`src/rtl/switch_control_pkg.sv`:
```
// switch_control_pkg
//   Shared definitions for the router switch control slice: port count,
//   default flit width, port index encodings and the control FSM states.
package switch_control_pkg;

    localparam int NPORT        = 5;
    localparam int TAM_FLIT_DEF = 16;

    localparam logic [2:0] EAST  = 3'd0;
    localparam logic [2:0] WEST  = 3'd1;
    localparam logic [2:0] NORTH = 3'd2;
    localparam logic [2:0] SOUTH = 3'd3;
    localparam logic [2:0] LOCAL = 3'd4;

    typedef enum logic [1:0] {
        S_IDLE  = 2'd0,
        S_ARB   = 2'd1,
        S_ROUTE = 2'd2,
        S_GRANT = 2'd3
    } state_t;

endpackage

```
`src/rtl/switch_control_rr_arbiter.sv`:
```
// rr_arbiter
//   Combinational round-robin picker over NPORT requests.
//   Ports:
//     req   - request vector, one bit per input port
//     last  - index granted most recently; search starts at (last+1) mod NPORT
//     sel   - first requesting index found (holds last when nothing requests)
//     valid - at least one request bit is set
module rr_arbiter
    import switch_control_pkg::*;
(
    input  logic [NPORT-1:0] req,
    input  logic [2:0]       last,
    output logic [2:0]       sel,
    output logic             valid
);

    logic [2:0] idx;

    // Walk from the farthest offset down to the nearest so the closest
    // requester after 'last' is the final (winning) assignment.
    always_comb begin
        sel   = last;
        valid = 1'b0;
        idx   = '0;
        for (int i = NPORT; i >= 1; i--) begin
            idx = 3'((int'(last) + i) % NPORT);
            if (req[idx]) begin
                sel   = idx;
                valid = 1'b1;
            end
        end
    end

endmodule

```
`src/rtl/switch_control.sv`:
```
// switch_control
//   Central allocator of an XY-routed mesh router. Picks one waiting header
//   round-robin, routes it XY against ADDRESS, and if the chosen output is
//   free connects input->output through the mux selects. Outputs are
//   released when the owning input's sender line falls.
//   Ports:
//     clock   - single clock, rising edge
//     reset   - asynchronous, active low
//     h       - per input: an unrouted header waits at the buffer head
//     ack_h   - per input: one-cycle header-accept pulse
//     data    - head flit of each input (input p at [TAM_FLIT*(p+1)-1:TAM_FLIT*p])
//     sender  - per input: still transmitting a granted packet
//     free    - per output: unallocated
//     mux_in  - per output, 3 bits: source input index
//     mux_out - per input, 3 bits: destination output index
module switch_control
    import switch_control_pkg::*;
#(
    parameter logic [7:0] ADDRESS  = 8'h00,
    parameter int         TAM_FLIT = TAM_FLIT_DEF
) (
    input  logic                      clock,
    input  logic                      reset,
    input  logic [NPORT-1:0]          h,
    output logic [NPORT-1:0]          ack_h,
    input  logic [NPORT*TAM_FLIT-1:0] data,
    input  logic [NPORT-1:0]          sender,
    output logic [NPORT-1:0]          free,
    output logic [3*NPORT-1:0]        mux_in,
    output logic [3*NPORT-1:0]        mux_out
);

    logic [NPORT-1:0][TAM_FLIT-1:0] data_a;
    logic                           data_unused;

    state_t                  state_q, state_d;
    logic [2:0]              sel_q, sel_d;
    logic [2:0]              last_q, last_d;
    logic [NPORT-1:0]        free_q, free_d;
    logic [NPORT-1:0]        ack_h_q, ack_h_d;
    logic [NPORT-1:0]        sender_dly_q, sender_dly_d;
    logic [NPORT-1:0][2:0]   mux_in_q, mux_in_d;
    logic [NPORT-1:0][2:0]   mux_out_q, mux_out_d;

    logic [2:0] arb_sel;
    logic       arb_valid;
    logic [7:0] tgt;
    logic [2:0] dest;

    assign data_a      = data;
    // Only the low address byte of each flit matters here.
    assign data_unused = ^data;

    rr_arbiter u_arb (
        .req   (h),
        .last  (last_q),
        .sel   (arb_sel),
        .valid (arb_valid)
    );

    // XY routing: resolve X first, then Y.
    always_comb begin
        tgt = data_a[sel_q][7:0];
        if (tgt[7:4] == ADDRESS[7:4] && tgt[3:0] == ADDRESS[3:0])
            dest = LOCAL;
        else if (ADDRESS[7:4] < tgt[7:4])
            dest = EAST;
        else if (ADDRESS[7:4] > tgt[7:4])
            dest = WEST;
        else if (ADDRESS[3:0] < tgt[3:0])
            dest = NORTH;
        else
            dest = SOUTH;
    end

    always_comb begin
        state_d      = state_q;
        sel_d        = sel_q;
        last_d       = last_q;
        free_d       = free_q;
        ack_h_d      = '0;
        mux_in_d     = mux_in_q;
        mux_out_d    = mux_out_q;
        sender_dly_d = sender;

        // Release on the falling edge of the owner's sender line.
        for (int o = 0; o < NPORT; o++) begin
            if (!free_q[o] && sender_dly_q[mux_in_q[o]] && !sender[mux_in_q[o]])
                free_d[o] = 1'b1;
        end

        case (state_q)
            S_IDLE: begin
                if (|h) state_d = S_ARB;
            end
            S_ARB: begin
                if (arb_valid) begin
                    sel_d   = arb_sel;
                    state_d = S_ROUTE;
                end else begin
                    state_d = S_IDLE;
                end
            end
            S_ROUTE: begin
                // Grant outputs are loaded on entry to GRANT so they are
                // visible as registers throughout the GRANT cycle. free_q is
                // the pre-release value, so a release this edge never
                // collides with a grant of the same output.
                last_d = sel_q;
                if (free_q[dest]) begin
                    state_d          = S_GRANT;
                    ack_h_d[sel_q]   = 1'b1;
                    mux_in_d[dest]   = sel_q;
                    mux_out_d[sel_q] = dest;
                    free_d[dest]     = 1'b0;
                end else begin
                    // Busy output: give up this round; the header stays
                    // pending and others get the next turn.
                    state_d = S_IDLE;
                end
            end
            S_GRANT: begin
                state_d = S_IDLE;
            end
            default: state_d = S_IDLE;
        endcase
    end

    always_ff @(posedge clock or negedge reset) begin
        if (!reset) begin
            state_q      <= S_IDLE;
            sel_q        <= '0;
            last_q       <= LOCAL;
            free_q       <= '1;
            ack_h_q      <= '0;
            mux_in_q     <= '0;
            mux_out_q    <= '0;
            sender_dly_q <= '0;
        end else begin
            state_q      <= state_d;
            sel_q        <= sel_d;
            last_q       <= last_d;
            free_q       <= free_d;
            ack_h_q      <= ack_h_d;
            mux_in_q     <= mux_in_d;
            mux_out_q    <= mux_out_d;
            sender_dly_q <= sender_dly_d;
        end
    end

    assign ack_h   = ack_h_q;
    assign free    = free_q;
    assign mux_in  = mux_in_q;
    assign mux_out = mux_out_q;

endmodule

```
`config.mk`:
```
export PLATFORM = ihp-sg13g2
export DESIGN_NAME = switch_control
export DESIGN_NICKNAME = d
export VERILOG_FILES = /design/src/rtl/switch_control_pkg.sv /design/src/rtl/switch_control_rr_arbiter.sv /design/src/rtl/switch_control.sv
export SDC_FILE = /design/constraint.sdc
export NUM_CORES = 1
export LEC_CHECK = 0
export BUFFER_PORTS_ARGS = -buffer_cell sg13g2_buf_2
export CORE_UTILIZATION = 45
export CTS_BUF_LIST = sg13g2_buf_2
export DETAILED_ROUTE_END_ITERATION = 7
export GPL_ROUTABILITY_DRIVEN = 0
export PLACE_DENSITY_LB_ADDON = 0.2
export SYNTH_ARGS = -nofsm -noshare
export SYNTH_HDL_FRONTEND = slang
export SYNTH_SLANG_ARGS = --single-unit
```
`constraint.sdc`:
```
create_clock -name clock -period 2.85 [get_ports clock]
set_clock_uncertainty 0.15 [all_clocks]
set_input_delay 0.7125 -clock clock [delete_from_list [all_inputs] [get_ports clock]]
set_output_delay 0.7125 -clock clock [all_outputs]
set_load 0.02 [all_outputs]
```
# == Word-level counts from Yosys, hierarchy flattened ==
# Index checks and enable logic that the tools add are counted.
# totals
regBits,53
output_inout_bits,40
elab_cells,147
in_bits,92
# classes
n_eq_ne,4
order_cmp,16
n_addsub,5
reduce_logical,29
muxes,70
div,5
n_bitwise,2
# op_table
op,count
$mod 32x4->32 const B,5
$bmux 1 s3,16
$bmux 16 s3,1
$lt 3x4->1 const B,12
$bwmux 15,2
$mux 1,29
$mux 3,8
$mux 5,4
$demux 3 s3,2
$logic_and 1x1->1,13
$logic_not 1->1,10
$add 3x2->4 const B,2
$add 3x3->4 const B,2
$logic_not 4->1,2
$lt 1x4->1 const A,2
$mux 2,4
$mux 8,1
$pmux 2 s4,1
$demux 1 s3,2
$ge 3x1->1 const B,2
$and 5x5->5,1
$not 5->5,1
$reduce_or 5->1,1
$add 3x1->4 const B,1
5 further kinds,7

# == Depth between registers and ports, before layout ==
# Gate-level depths: netlist of the first run.
# logic_depth
word_depth,14
depth_mapped,10
depth_no_buf,7

# == Hierarchy ==
# From an unflattened synthesis of the first run, not the netlist that was laid out.
# unflattened
hier_cells,335
hier_area_um2,5136.2
# by_module_without_submodules
module,cells_per_inst,instances,area_each_um2
switch_control,203,1,3801.1
rr_arbiter,132,1,1335.1

# == Least setup slack after synthesis of the first run ==
# Ideal clock, no wire load.
# synth_path
kind,input-to-reg
start,input h[3]
end,register sel_q[2]
path_buffers,2
setup_slack_ps,849
arrival_ps,1729
path_stages,8
path_cell_list,buf_2 > mux2_1 > mux4_1 > nor2_1 > and4_1 > a21o_2 > buf_8 > mux2_1
# synth_between
elab_chain_len,8
word_cells_on_any_way,21
classes_between,mux (20); reduce/logical (1)
# synth_lines
element,line,text
start: declaration,switch_control.sv:24,"input logic [NPORT-1:0] h,"
$bmux 1 s3,switch_control_rr_arbiter.sv:27,if (req[idx]) begin
$mux 1 (not written as such),switch_control_rr_arbiter.sv:27,
$mux 1 (5 in series),switch_control_rr_arbiter.sv:27,
$reduce_and 2->1 (no line),n/a,
end signal: assignment,switch_control.sv:141,sel_q <= sel_d;
end: declaration,switch_control.sv:37,"logic [2:0] sel_q, sel_d;"
# Several ways; a longest one is shown, not always the timed one. The select of a mux whose other input is x is not followed.
# A chain may end at the register's enable or synchronous reset.

# == Worst setup path in the final report of the first run ==
# layout_path
start,input data[53]
end,"register ack_h_q[1], in the netlist ack_h[1]"
# layout_between
elab_chain_len,9
word_cells_on_any_way,11
classes_between,order compare (1); mux (8); reduce/logical (2)
# layout_lines
element,line,text
start: declaration,switch_control.sv:26,"input logic [NPORT*TAM_FLIT-1:0] data,"
$bmux 16 s3 *,switch_control.sv:63,tgt = data_a[sel_q][7:0];
$mux 8 (not written as such) *,switch_control.sv:63,
$lt 1x4->1 / $logic_not 4->1 (equally long branches),"switch_control.sv:66, switch_control.sv:64",
$mux 2 / $logic_and 1x1->1 (equally long branches),"switch_control.sv:66, switch_control.sv:64",
$mux 3 *,switch_control.sv:64,if (tgt[7:4] == ADDRESS[7:4] && tgt[3:0] == ADDRESS[3:0])
$bmux 1 s3 *,switch_control.sv:110,if (free_q[dest]) begin
$mux 1 (not written as such) *,switch_control.sv:110,
$mux 5 *,switch_control.sv:110,
$mux 5 *,switch_control.sv:92,case (state_q)
net ack_h_d[1],switch_control.sv:40,"logic [NPORT-1:0] ack_h_q, ack_h_d;"
end signal: assignment,switch_control.sv:144,ack_h_q <= ack_h_d;
end: declaration,switch_control.sv:40,
# The timed path passes the listed nets; every way through them passes the cells marked *. The select of a mux whose other input is x is not followed.

==> impl_results.md, run 1 <==
- Total CTS buffers: 9
- Post-CTS Setup Inserts: 0
- Max incr delay on CP: 350 ps
- Maxcap violations: 0
- Most common library cells after synthesis: dfrbpq_1 (42), o21ai_1 (38), nand2_1 (27)
- Top-count cell post-synth: dfrbpq_1
- Post-CTS sizing: 0
- Diodes inserted: 0
- Vias in the first global route: 2617
- DR vias/cell: 6.231
- WL Metal4: between 500 and 600 microns
- Fin. Hold Viols: 0
- CP Class: input pin to flop
- Max-fanout violation count: 0
- Post-route ant nets: 0
- Root Buffer Master: buf_2
- Post-synthesis sequential area ratio: 0.4207
- # Taps: 0
- Ys flop type: dfrbpq_1
- Max-slew violations: 0
- Final setup TNS: 0 ps
- Crit path DAT: 2110 ps
- Num Clock Sinks: 42
- Die ar.: 19390 sq um
- Leakage power: 325.5 nW
- Port buffer count: 80
- R2r startpoint: sel_q[0]
- Delay-heaviest family, CP: simple AND/OR/NAND/NOR gates
- CP cell instances: buf_2, nor4_2, a221oi_1, or3_1, nand2b_2, o21ai_1, nor2_2, nor2_1
- Min-Delay Path Class: flop to flop
- CTS clk-pin slew, worst paths: 60 ps
- Fmax: 468.5 MHz
- Initial DRC Count: 247
- R2r endpoint: ack_h[1]
- Worst setup path startpoint: data[53]
- Worst-skew pair later-pin latency: 260 ps
- CTS tree: built
- Peak VDD IR: roughly 4 mV
- DR WL/cell: ~26 microns
- Ratio of cells with drive above 1 in the final layout: 0.2241
- Worst path slowest cell: o21ai_1
- Metal3 Wirelength: 4.482 mm
- Die W: 139.3 microns
- Min Tclk post-route: 2134 ps
- CTS Buffer Depth: 2
- First-pass GRT wire length: between 15 and 20 mm
- Boundary pin count: roughly 130
- Post-synth top area cell: dfrbpq_1
- Yosys cell types: 34
- WL final: 11.13 mm
- Vias: 2642
- Reg2reg path depth: 8
- Crit end category: flop
- CP Buf/Inv Count: 1
- Syn Std Cell Area: 4892 sq um
- Initial Util: 0.4623
- Largest net degree at the start of global routing: 9
- Final HPWL DP: 9.248 mm
- Core area: 10580 sq um
- Tcrit/Tclk final: 0.7489
- Metal2 wire length: 6.095 mm
- Synth area leaders: dfrbpq_1 (42%), o21ai_1 (7.0%), mux2_1 (5.6%)
- Hold Crit Start: free[3]
- Gr usage total: 0.07820
- Pwr/cell area: 449.7 nW/um^2
- Area grow syn2layout: 17.17%
- Flop-to-flop setup slack: around 830 ps
- Post-CTS Hold Buffers: 0
- Mapped Cells: 323
- Smallest hold slack: ~130 ps
- Seq cells post-synth: 42
- Yosys top cell area share: 0.4207
- H-tree levels: 3
- Residual DRC count: 0
- Grt total ovfl: 0
- Synth warn: 1
- Worst path depth: 8
- Crit path launch type: input pin
- Slew HR: 0.8529
- Avg Synthesized Cell Area: 15.14 sq um
- Row Count: 27
- Die height: 139.3 microns
- Outcome: completed
- Antenna violations before repair: 0
- CP required: 2830 ps
- Crit Path Max Fanout: 7
- RSZ-0062 raised after global routing: no
- Worst setup endpoint: ack_h[1]
- Worst slew pin tran: 368.8 ps
- Nets@finish: 512
- Setup violations, final: 0
- Drt pass-1 iters: 4
==> layer usage <==
metal	up-vias	track usage	part of all wire
Metal1	1352	-	-
Metal2	1203	0.2164	0.55
Metal5	-	0	0.0018
Metal3	85	0.1101	0.40
Metal4	2	0	0.047
==> where the power goes <==
part	total, mW	switching, mW	internal (mW)
clock network	0.199	0.130	0.0687
registers	1.17	0.118	1.05
logic	1.21	0.705	0.506
==> kinds of logic (layout without fill, tap and decap cells) <==
family / Yosys count / in the layout / share of synthesized area
compound gates: 94 / 94 / 0.1983
xor+xnor: 3 / 3 / 0.008903
buf+inv: 51 / 142 / 0.07642
flops: 42 / 42 / 0.4207
mux: 19 / 19 / 0.08681
other cells: 1 / 11 / 0.001484
simple gates: 113 / 113 / 0.2074
==> cell type report <==
type / instances / area (sq um)
clock buffers: 9 / 81.65
fillers: 629 / 4850
clock inverters: 6 / 32.66
inverters: 23 / 127.0
repair buffers: 104 / 899.9
flip-flops and latches: 42 / 2058
tie cells: 11 / 79.83
multi-input cells: 229 / 2453
==> state kept, by name (all words and copies together), names as in the netlist <==
name and cells:
last_q 3, mux_in 9, free 5, sel_q 3, ack_h 5, state_q 2
sender_dly_q 5, mux_out 10
==> stage by stage <==
step	setup WS (ps)	power [mW]	util	cells	instance area [sq um]
6_report	715.6	2.578	0.5417	424	5732
3_5_place_dp	426.8	2.384	0.5309	409	5617
4_1_cts	690.7	2.580	0.5417	424	5732
3_3_place_gp	482.8	2.357	0.5309	409	5617
5_1_grt	594.5	2.751	0.5417	424	5732
2_1_floorplan	849.3	2.061	-	333	4964
==> how the worst min path moves through the flow <==
| stage | to | slack [ps] | cells past startpoint |
|---|---|---|---|
| after detailed placement | free[3] | 120 | 1 |
| after global placement | free[3] | 120 | 1 |
| after CTS | free[3] | 140 | 1 |
| after global routing | free[1] | 140 | 1 |
| final | free[3] | 130 | 1 |
| after floorplan | free[1] | 100 | 1 |
==> placed cells by master, fill, tap and decap left out, drive strengths merged <==
cell    netlist  routed
a21o         11      11
a21oi        19      19
a221oi        8       8
a22oi        18      18
and2         12      12
and4          1       1
buf          28     113
dfrbpq       42      42
inv          23      29
mux2         15      15
mux4          4       4
nand2        27      27
nand2b       13      13
nand3b        5       5
nand4         2       2
nor2         26      26
nor2b         4       4
nor3          7       7
nor4         10      10
o21ai        38      38
or2           4       4
or3           1       1
or4           1       1
tielo         1      11
xnor2         2       2
xor2          1       1
No activity file was read; power rests on OpenSTA's default activity.
==> run 2, diff against run 1 <==
- ABC_AREA: not set -> 1
- clock period: 2.85 -> 2.2 ns (I/O delays scaled with it)
==> impl_results.md, run 2 <==
- Post-synth top area cell: dfrbpq_1
- Vias: 2446
- Peak VDD IR: 5.914 mV
- Nets@finish: 541
- Min-Delay Path Class: flop to flop
- Min Tclk post-route: ~1800 ps
- Post-CTS Hold Buffers: 0
- Die height: 137.0 microns
- Placed Cells: 438
- WL final: 9.966 mm
- Diodes inserted: 0
- Net Switching: approximately 1.2 mW
- Crit end category: flop
- Grt total ovfl: 0
- Die W: 137.0 microns
- CP Class: flop to flop
- Antenna violations before repair: 0
- Combinational power share: 0.454
- Pwr/cell area: ~590 nW/um^2
- Synth warn: 1
- Crit path DAT: 1760 ps
- Ys flop type: dfrbpq_1
- Final HPWL DP: 8.349 mm
- Setup violations, final: 0
- Max FFs per register: 10
- DR vias/cell: between 5 and 6
- Num Clock Sinks: 42
- Initial Util: 0.4699
- Gr usage total: 0.07399
- Root Buffer Master: buf_2
- Tcrit/Tclk final: 0.8158
- Crit Path Max Fanout: 7
- Syn Std Cell Area: 4678 sq um
- First-pass GRT wire length: 16.08 mm
- Ratio of cells with drive above 1 in the final layout: 0.2605
- Yosys top cell area share: 0.4399
- Post-CTS sizing: 0
- Largest net degree at the start of global routing: 9
- Int Pwr: 1.992 mW
- Seq cells post-synth: 42
- Maxcap violations: 0
- CP required: 2170 ps
- Post-synthesis sequential area ratio: 0.4399
- RSZ-0062 raised after global routing: no
- Area grow syn2layout: 17.11%
- Most common library cells after synthesis: nand2_1 (109), dfrbpq_1 (42), nand3_1 (35)
- Crit path launch type: flop
- Clock network fraction of design power: 0.080
- Vias in the first global route: between 2000 and 3000
- H-tree levels: 3
- Initial DRC Count: 112
- Port buffer count: 80
- Fin. Hold Viols: 0
- Total CTS buffers: 9
- DR WL/cell: about 22 microns
- Die ar.: approximately 19000 sq um
- Max-slew violations: 0
- Avg Synthesized Cell Area: 13.21 sq um
- Post-CTS Setup Inserts: 0
- Worst slew pin tran: between 200 and 300 ps
- CTS tree: built
- CTS clk-pin slew, worst paths: 70 ps
- Fmax: between 500 and 600 MHz
- Commonest cells after routing, fill and taps aside: nand2_1 (109), buf_2 (90), dfrbpq_1 (42), nand3_1 (35), inv_1 (32)
- Core area: 9954 sq um
- Final setup TNS: 0 ps
- # Taps: 0
- Boundary pin count: 132
- Leakage power: approximately 300 nW
- Post-route ant nets: 0
- Synth area leaders: dfrbpq_1 (44%), nand2_1 (17%), nand3_1 (6.8%)
- Worst-skew pair later-pin latency: 260 ps
- Top-count cell post-synth: nand2_1
- Fillers: 619
- Max-fanout violation count: 0
- Most common cell after layout, fill and taps aside: nand2_1
- Residual DRC count: 0
- Drt pass-1 iters: 4
- Switch share: 0.3831
- Mapped Cells: about 350
- Slew HR: 0.8835
- CTS Buffer Depth: 2
- Row Count: 26
- Part of the power in registers: 0.466
- Outcome: completed
- Yosys cell types: 28
- Non-filler cells, final: 453
[run 2: changes by cell type in the layout (fill, tap and decap cells not counted), moves of 6 or more]
cell      previous run  this run
nand2_1             27       109
nand3_1              0        35
mux2_1              15         0
a22oi_1             18         4
o21ai_1             38        25
buf_1               24        12
a21o_1              10         1
and2_1              12         3
inv_2                1        10
a221oi_1             8         0
nor2_1              25        17
a21oi_1             19        13
[run 2: path summary, 6_finish.rpt]
kind	start	slack (ps)	cells past startpoint	end
worst max register to register	sel_q[0]	410	8	mux_in[8]
worst min-delay path	free[3]	130	2	free[3]
min in group asynchronous	reset	370	1	ack_h[0]
worst max-delay path	sel_q[0]	410	8	mux_in[8]
worst min register to register	free[3]	130	2	free[3]
max in group asynchronous	reset	1030	3	mux_in[12]
[run 2: critical path, cell delays in order (launching register included)]
cell and delay [ps]:
dfrbpq_1 270, inv_2 100, nor3_1 210, inv_1 70
o21ai_1 110, nand2b_2 130, and2_1 170, nand3_1 300
o21ai_1 150
[run 2: kinds of logic (layout without fill, tap and decap cells)]
logic type / count (synthesis) / count (layout) / share of synthesized area
AO/OA/AOI/OAI: 43 / 43 / 0.08570
buffers and inverters: 58 / 147 / 0.09737
flip-flops: 42 / 42 / 0.4399
other: 1 / 11 / 0.001552
AND/OR/NAND/NOR: 210 / 210 / 0.3755
[run 2: per-stage QoR]
stage | hold slack [ps] | area (sq um) | total power, mW | util | setup WS (ps)
6_report | 131.8 | 5478 | 3.229 | 0.5503 | 405.2
4_1_cts | 136.0 | 5478 | 3.252 | 0.5503 | 395.4
3_3_place_gp | 116.0 | 5363 | 2.972 | 0.5388 | 195.0
2_1_floorplan | 125.1 | 4750 | 2.646 | - | 423.0
5_1_grt | 149.9 | 5478 | 3.492 | 0.5503 | 218.3
3_5_place_dp | 115.5 | 5363 | 2.999 | 0.5388 | 164.8
[run 2: power by group through the flow]
stage	combinational (mW)	clock [mW]	sequential (mW)
after floorplan	1.08	0	1.57
after global placement	1.45	0	1.52
after detailed placement	1.47	0	1.53
after CTS	1.48	0.266	1.51
after global routing	1.66	0.298	1.53
final	1.47	0.258	1.51
[run 2: area by class of cell]
class | instances | area, sq um | share of cell area
clock inverters | 6 | 32.66 | 0.005962
inverters | 39 | 246.8 | 0.04505
tie cells | 11 | 79.83 | 0.01457
multi-input cells | 253 | 2157 | 0.3938
flip-flops and latches | 42 | 2058 | 0.3756
repair buffers | 93 | 821.9 | 0.1500
clock buffers | 9 | 81.65 | 0.01491
[run 2: metal layers]
| layer | vias to the layer above | global-route usage | wire length [microns] |
|---|---|---|---|
| Metal2 | 1080 | 0.1988 | 5648 |
| Metal1 | 1342 | - | - |
| Metal5 | - | 0 | 0 |
| Metal3 | 24 | 0.1082 | 4115 |
| Metal4 | 0 | 0.0004897 | 201 |
==> run 3, diff against run 2 <==
- ABC_AREA: 1 -> 0
- clock period: 2.2 -> 1.4 ns (I/O delays scaled with it)
==> impl_results.md, run 3 (synthesized netlist as in run 1, its figures left out) <==
- Diodes inserted: 0
- Setup violations, final: 28
- Most common cell after layout, fill and taps aside: buf_2
- Area grow syn2layout: 39.24%
- Grt total ovfl: 0
- Root Buffer Master: buf_2
- Ratio of cells with drive above 1 in the final layout: 0.3147
- Crit path launch type: flop
- Failing checks: negative setup slack
- Commonest cells after routing, fill and taps aside: buf_2 (110), buf_1 (85), o21ai_1 (38), dfrbpq_1 (38), inv_1 (26)
- DR vias/cell: 5.892
- Max-fanout violation count: 0
- CP Class: flop to flop
- Final setup TNS: -3490 ps
- CTS tree: built
- CTS Buffer Depth: 2
- Post-route ant nets: 0
- # Taps: 0
- Min Tclk post-route: 1583 ps
- Residual DRC count: 0
- Crit path top cell by count: a22oi_1
- Nets@finish: 606
- Metal2 wire length: 7.050 mm
- Die W: 139.3 microns
- Fillers: 561
- Initial Util: 0.4623
- DR WL/cell: between 20 and 25 microns
- Final HPWL DP: roughly 9.9 mm
- Pre-CTS setup slack: -382.3 ps
- Max FFs per register: 10
- Pwr/cell area: 926.5 nW/um^2
- Die height: 139.3 microns
- Crit path DAT: 1570 ps
- Outcome: finished, violations left
- Antenna violations before repair: 0
- Vias in the first global route: 3009
- Gr usage total: 0.08798
- Fin worst setup slack: -183.0 ps
- WL final: 12.55 mm
- Multi-input logic area: 2629 sq um
- Delay-heaviest family, CP: multiplexers
- Row Count: 27
- Vias: ~3100
- Max-slew violations: 0
- Leakage power: 274.4 nW
- Peak VDD IR: 15.46 mV
- Min-Delay Path Class: input pin to flop
- Port buffer count: 80
- Design area: 6811 sq um
- Maxcap violations: 0
- Crit end category: flop
- Total CTS buffers: 9
- Num Clock Sinks: 42
- Register area: 2065 sq um
- Worst slew pin tran: 242.6 ps
- CP required: 1390 ps
- Core area: 10580 sq um
- Metal3 Wirelength: 4.903 mm
- Worst-skew pair later-pin latency: 260 ps
- RSZ-0062 raised after global routing: yes
- Fin. Hold Viols: 0
- Tcrit/Tclk final: 1.131
- Smallest hold slack: 39.08 ps
- Die ar.: just under 20000 sq um
- Initial DRC Count: 245
- Placed cell area: approximately 6200 sq um
- H-tree levels: 3
- First-pass GRT wire length: 19.71 mm
- Max incr delay on CP: 230 ps
- Worst path slowest cell: dfrbpq_2
- CTS clk-pin slew, worst paths: 70 ps
- WL Metal4: between 500 and 600 microns
- Drt pass-1 iters: 4
- Boundary pin count: 132
- CP cell instances: buf_8, mux2_1, mux4_1, buf_1, inv_2, nand4_1, a22oi_1, o21ai_1, a22oi_1
- Largest net degree at the start of global routing: 9
- CP Buf/Inv Count: 3
- Fmax: 631.7 MHz
- Crit Path Max Fanout: 6
- Slew HR: 0.9033
-- run 3: cell count changes in the layout (fill, tap and decap cells not counted), sizes merged, moves of 9 or more --
cell | previous run | this run
buf | 102 | 205
nand2 | 113 | 27
nand3 | 35 | 0
inv | 45 | 29
mux2 | 0 | 15
a22oi | 4 | 18
o21ai | 25 | 38
a21o | 1 | 11
and2 | 3 | 12
-- run 3: layer usage --
layer | vias up | GRT usage | share of wire
Metal1 | 1544 | - | -
Metal2 | 1394 | 0.2455 | 0.56
Metal3 | 112 | 0.1222 | 0.39
Metal4 | 2 | 0 | 0.047
Metal5 | - | 0 | 0.00024
-- run 3: power by group --
| group | total, mW | switching, mW | internal, mW |
|---|---|---|---|
| clock network | 0.413 | 0.272 | 0.140 |
| logic | 3.53 | 1.81 | 1.72 |
| registers | 2.37 | 0.225 | 2.15 |
| total | 6.31 | 2.30 | 4.01 |
-- run 3: worst register-to-register path: stages, from the launching register on --
cell      delay (ps)
dfrbpq_2         230
buf_8             90
mux2_1           180
mux4_1           210
buf_1            120
inv_2             60
nand4_1          120
a22oi_1          130
o21ai_1           90
a22oi_1           80
-- run 3: cell type report --
class	instances	area share
inverter	23	0.01918
multi-input combinational	229	0.3860
tie	11	0.01172
timing repair buffer	198	0.2632
clock inverter	6	0.004795
sequential	42	0.3031
clock buffer	9	0.01199
-- run 3: final timing paths --
kind / startpoint / to / slack (ps) / cells after the start
min in group asynchronous: reset / mux_out[7] / 180 / 1
max: last_q[0] / sel_q[1] / -180 / 9
min: sender[4] / sender_dly_q[4] / 40 / 1
max in group asynchronous: reset / free[0] / 600 / 2
min reg2reg: free[3] / free[3] / 130 / 1
max reg2reg: last_q[0] / sel_q[1] / -180 / 9
-- run 3: what timing repair did --
action | 4_1_cts | 5_1_grt
pin swaps | 16 | 6
gates resized for setup | 41 | 13
hold buffers | 0 | 2
setup buffers | 20 | 8
hold endpoints to repair | 0 | 2
endpoints found under the setup margin | 30 | 31
-- run 3: metrics by stage --
step                  util  power [mW]  std cells
global placement    0.5850       5.259        476
global route        0.6437       6.711        518
finish              0.6437       6.310        518
detailed placement  0.5850       5.311        476
CTS                 0.6329       6.130        509
floorplan                -       4.225        333
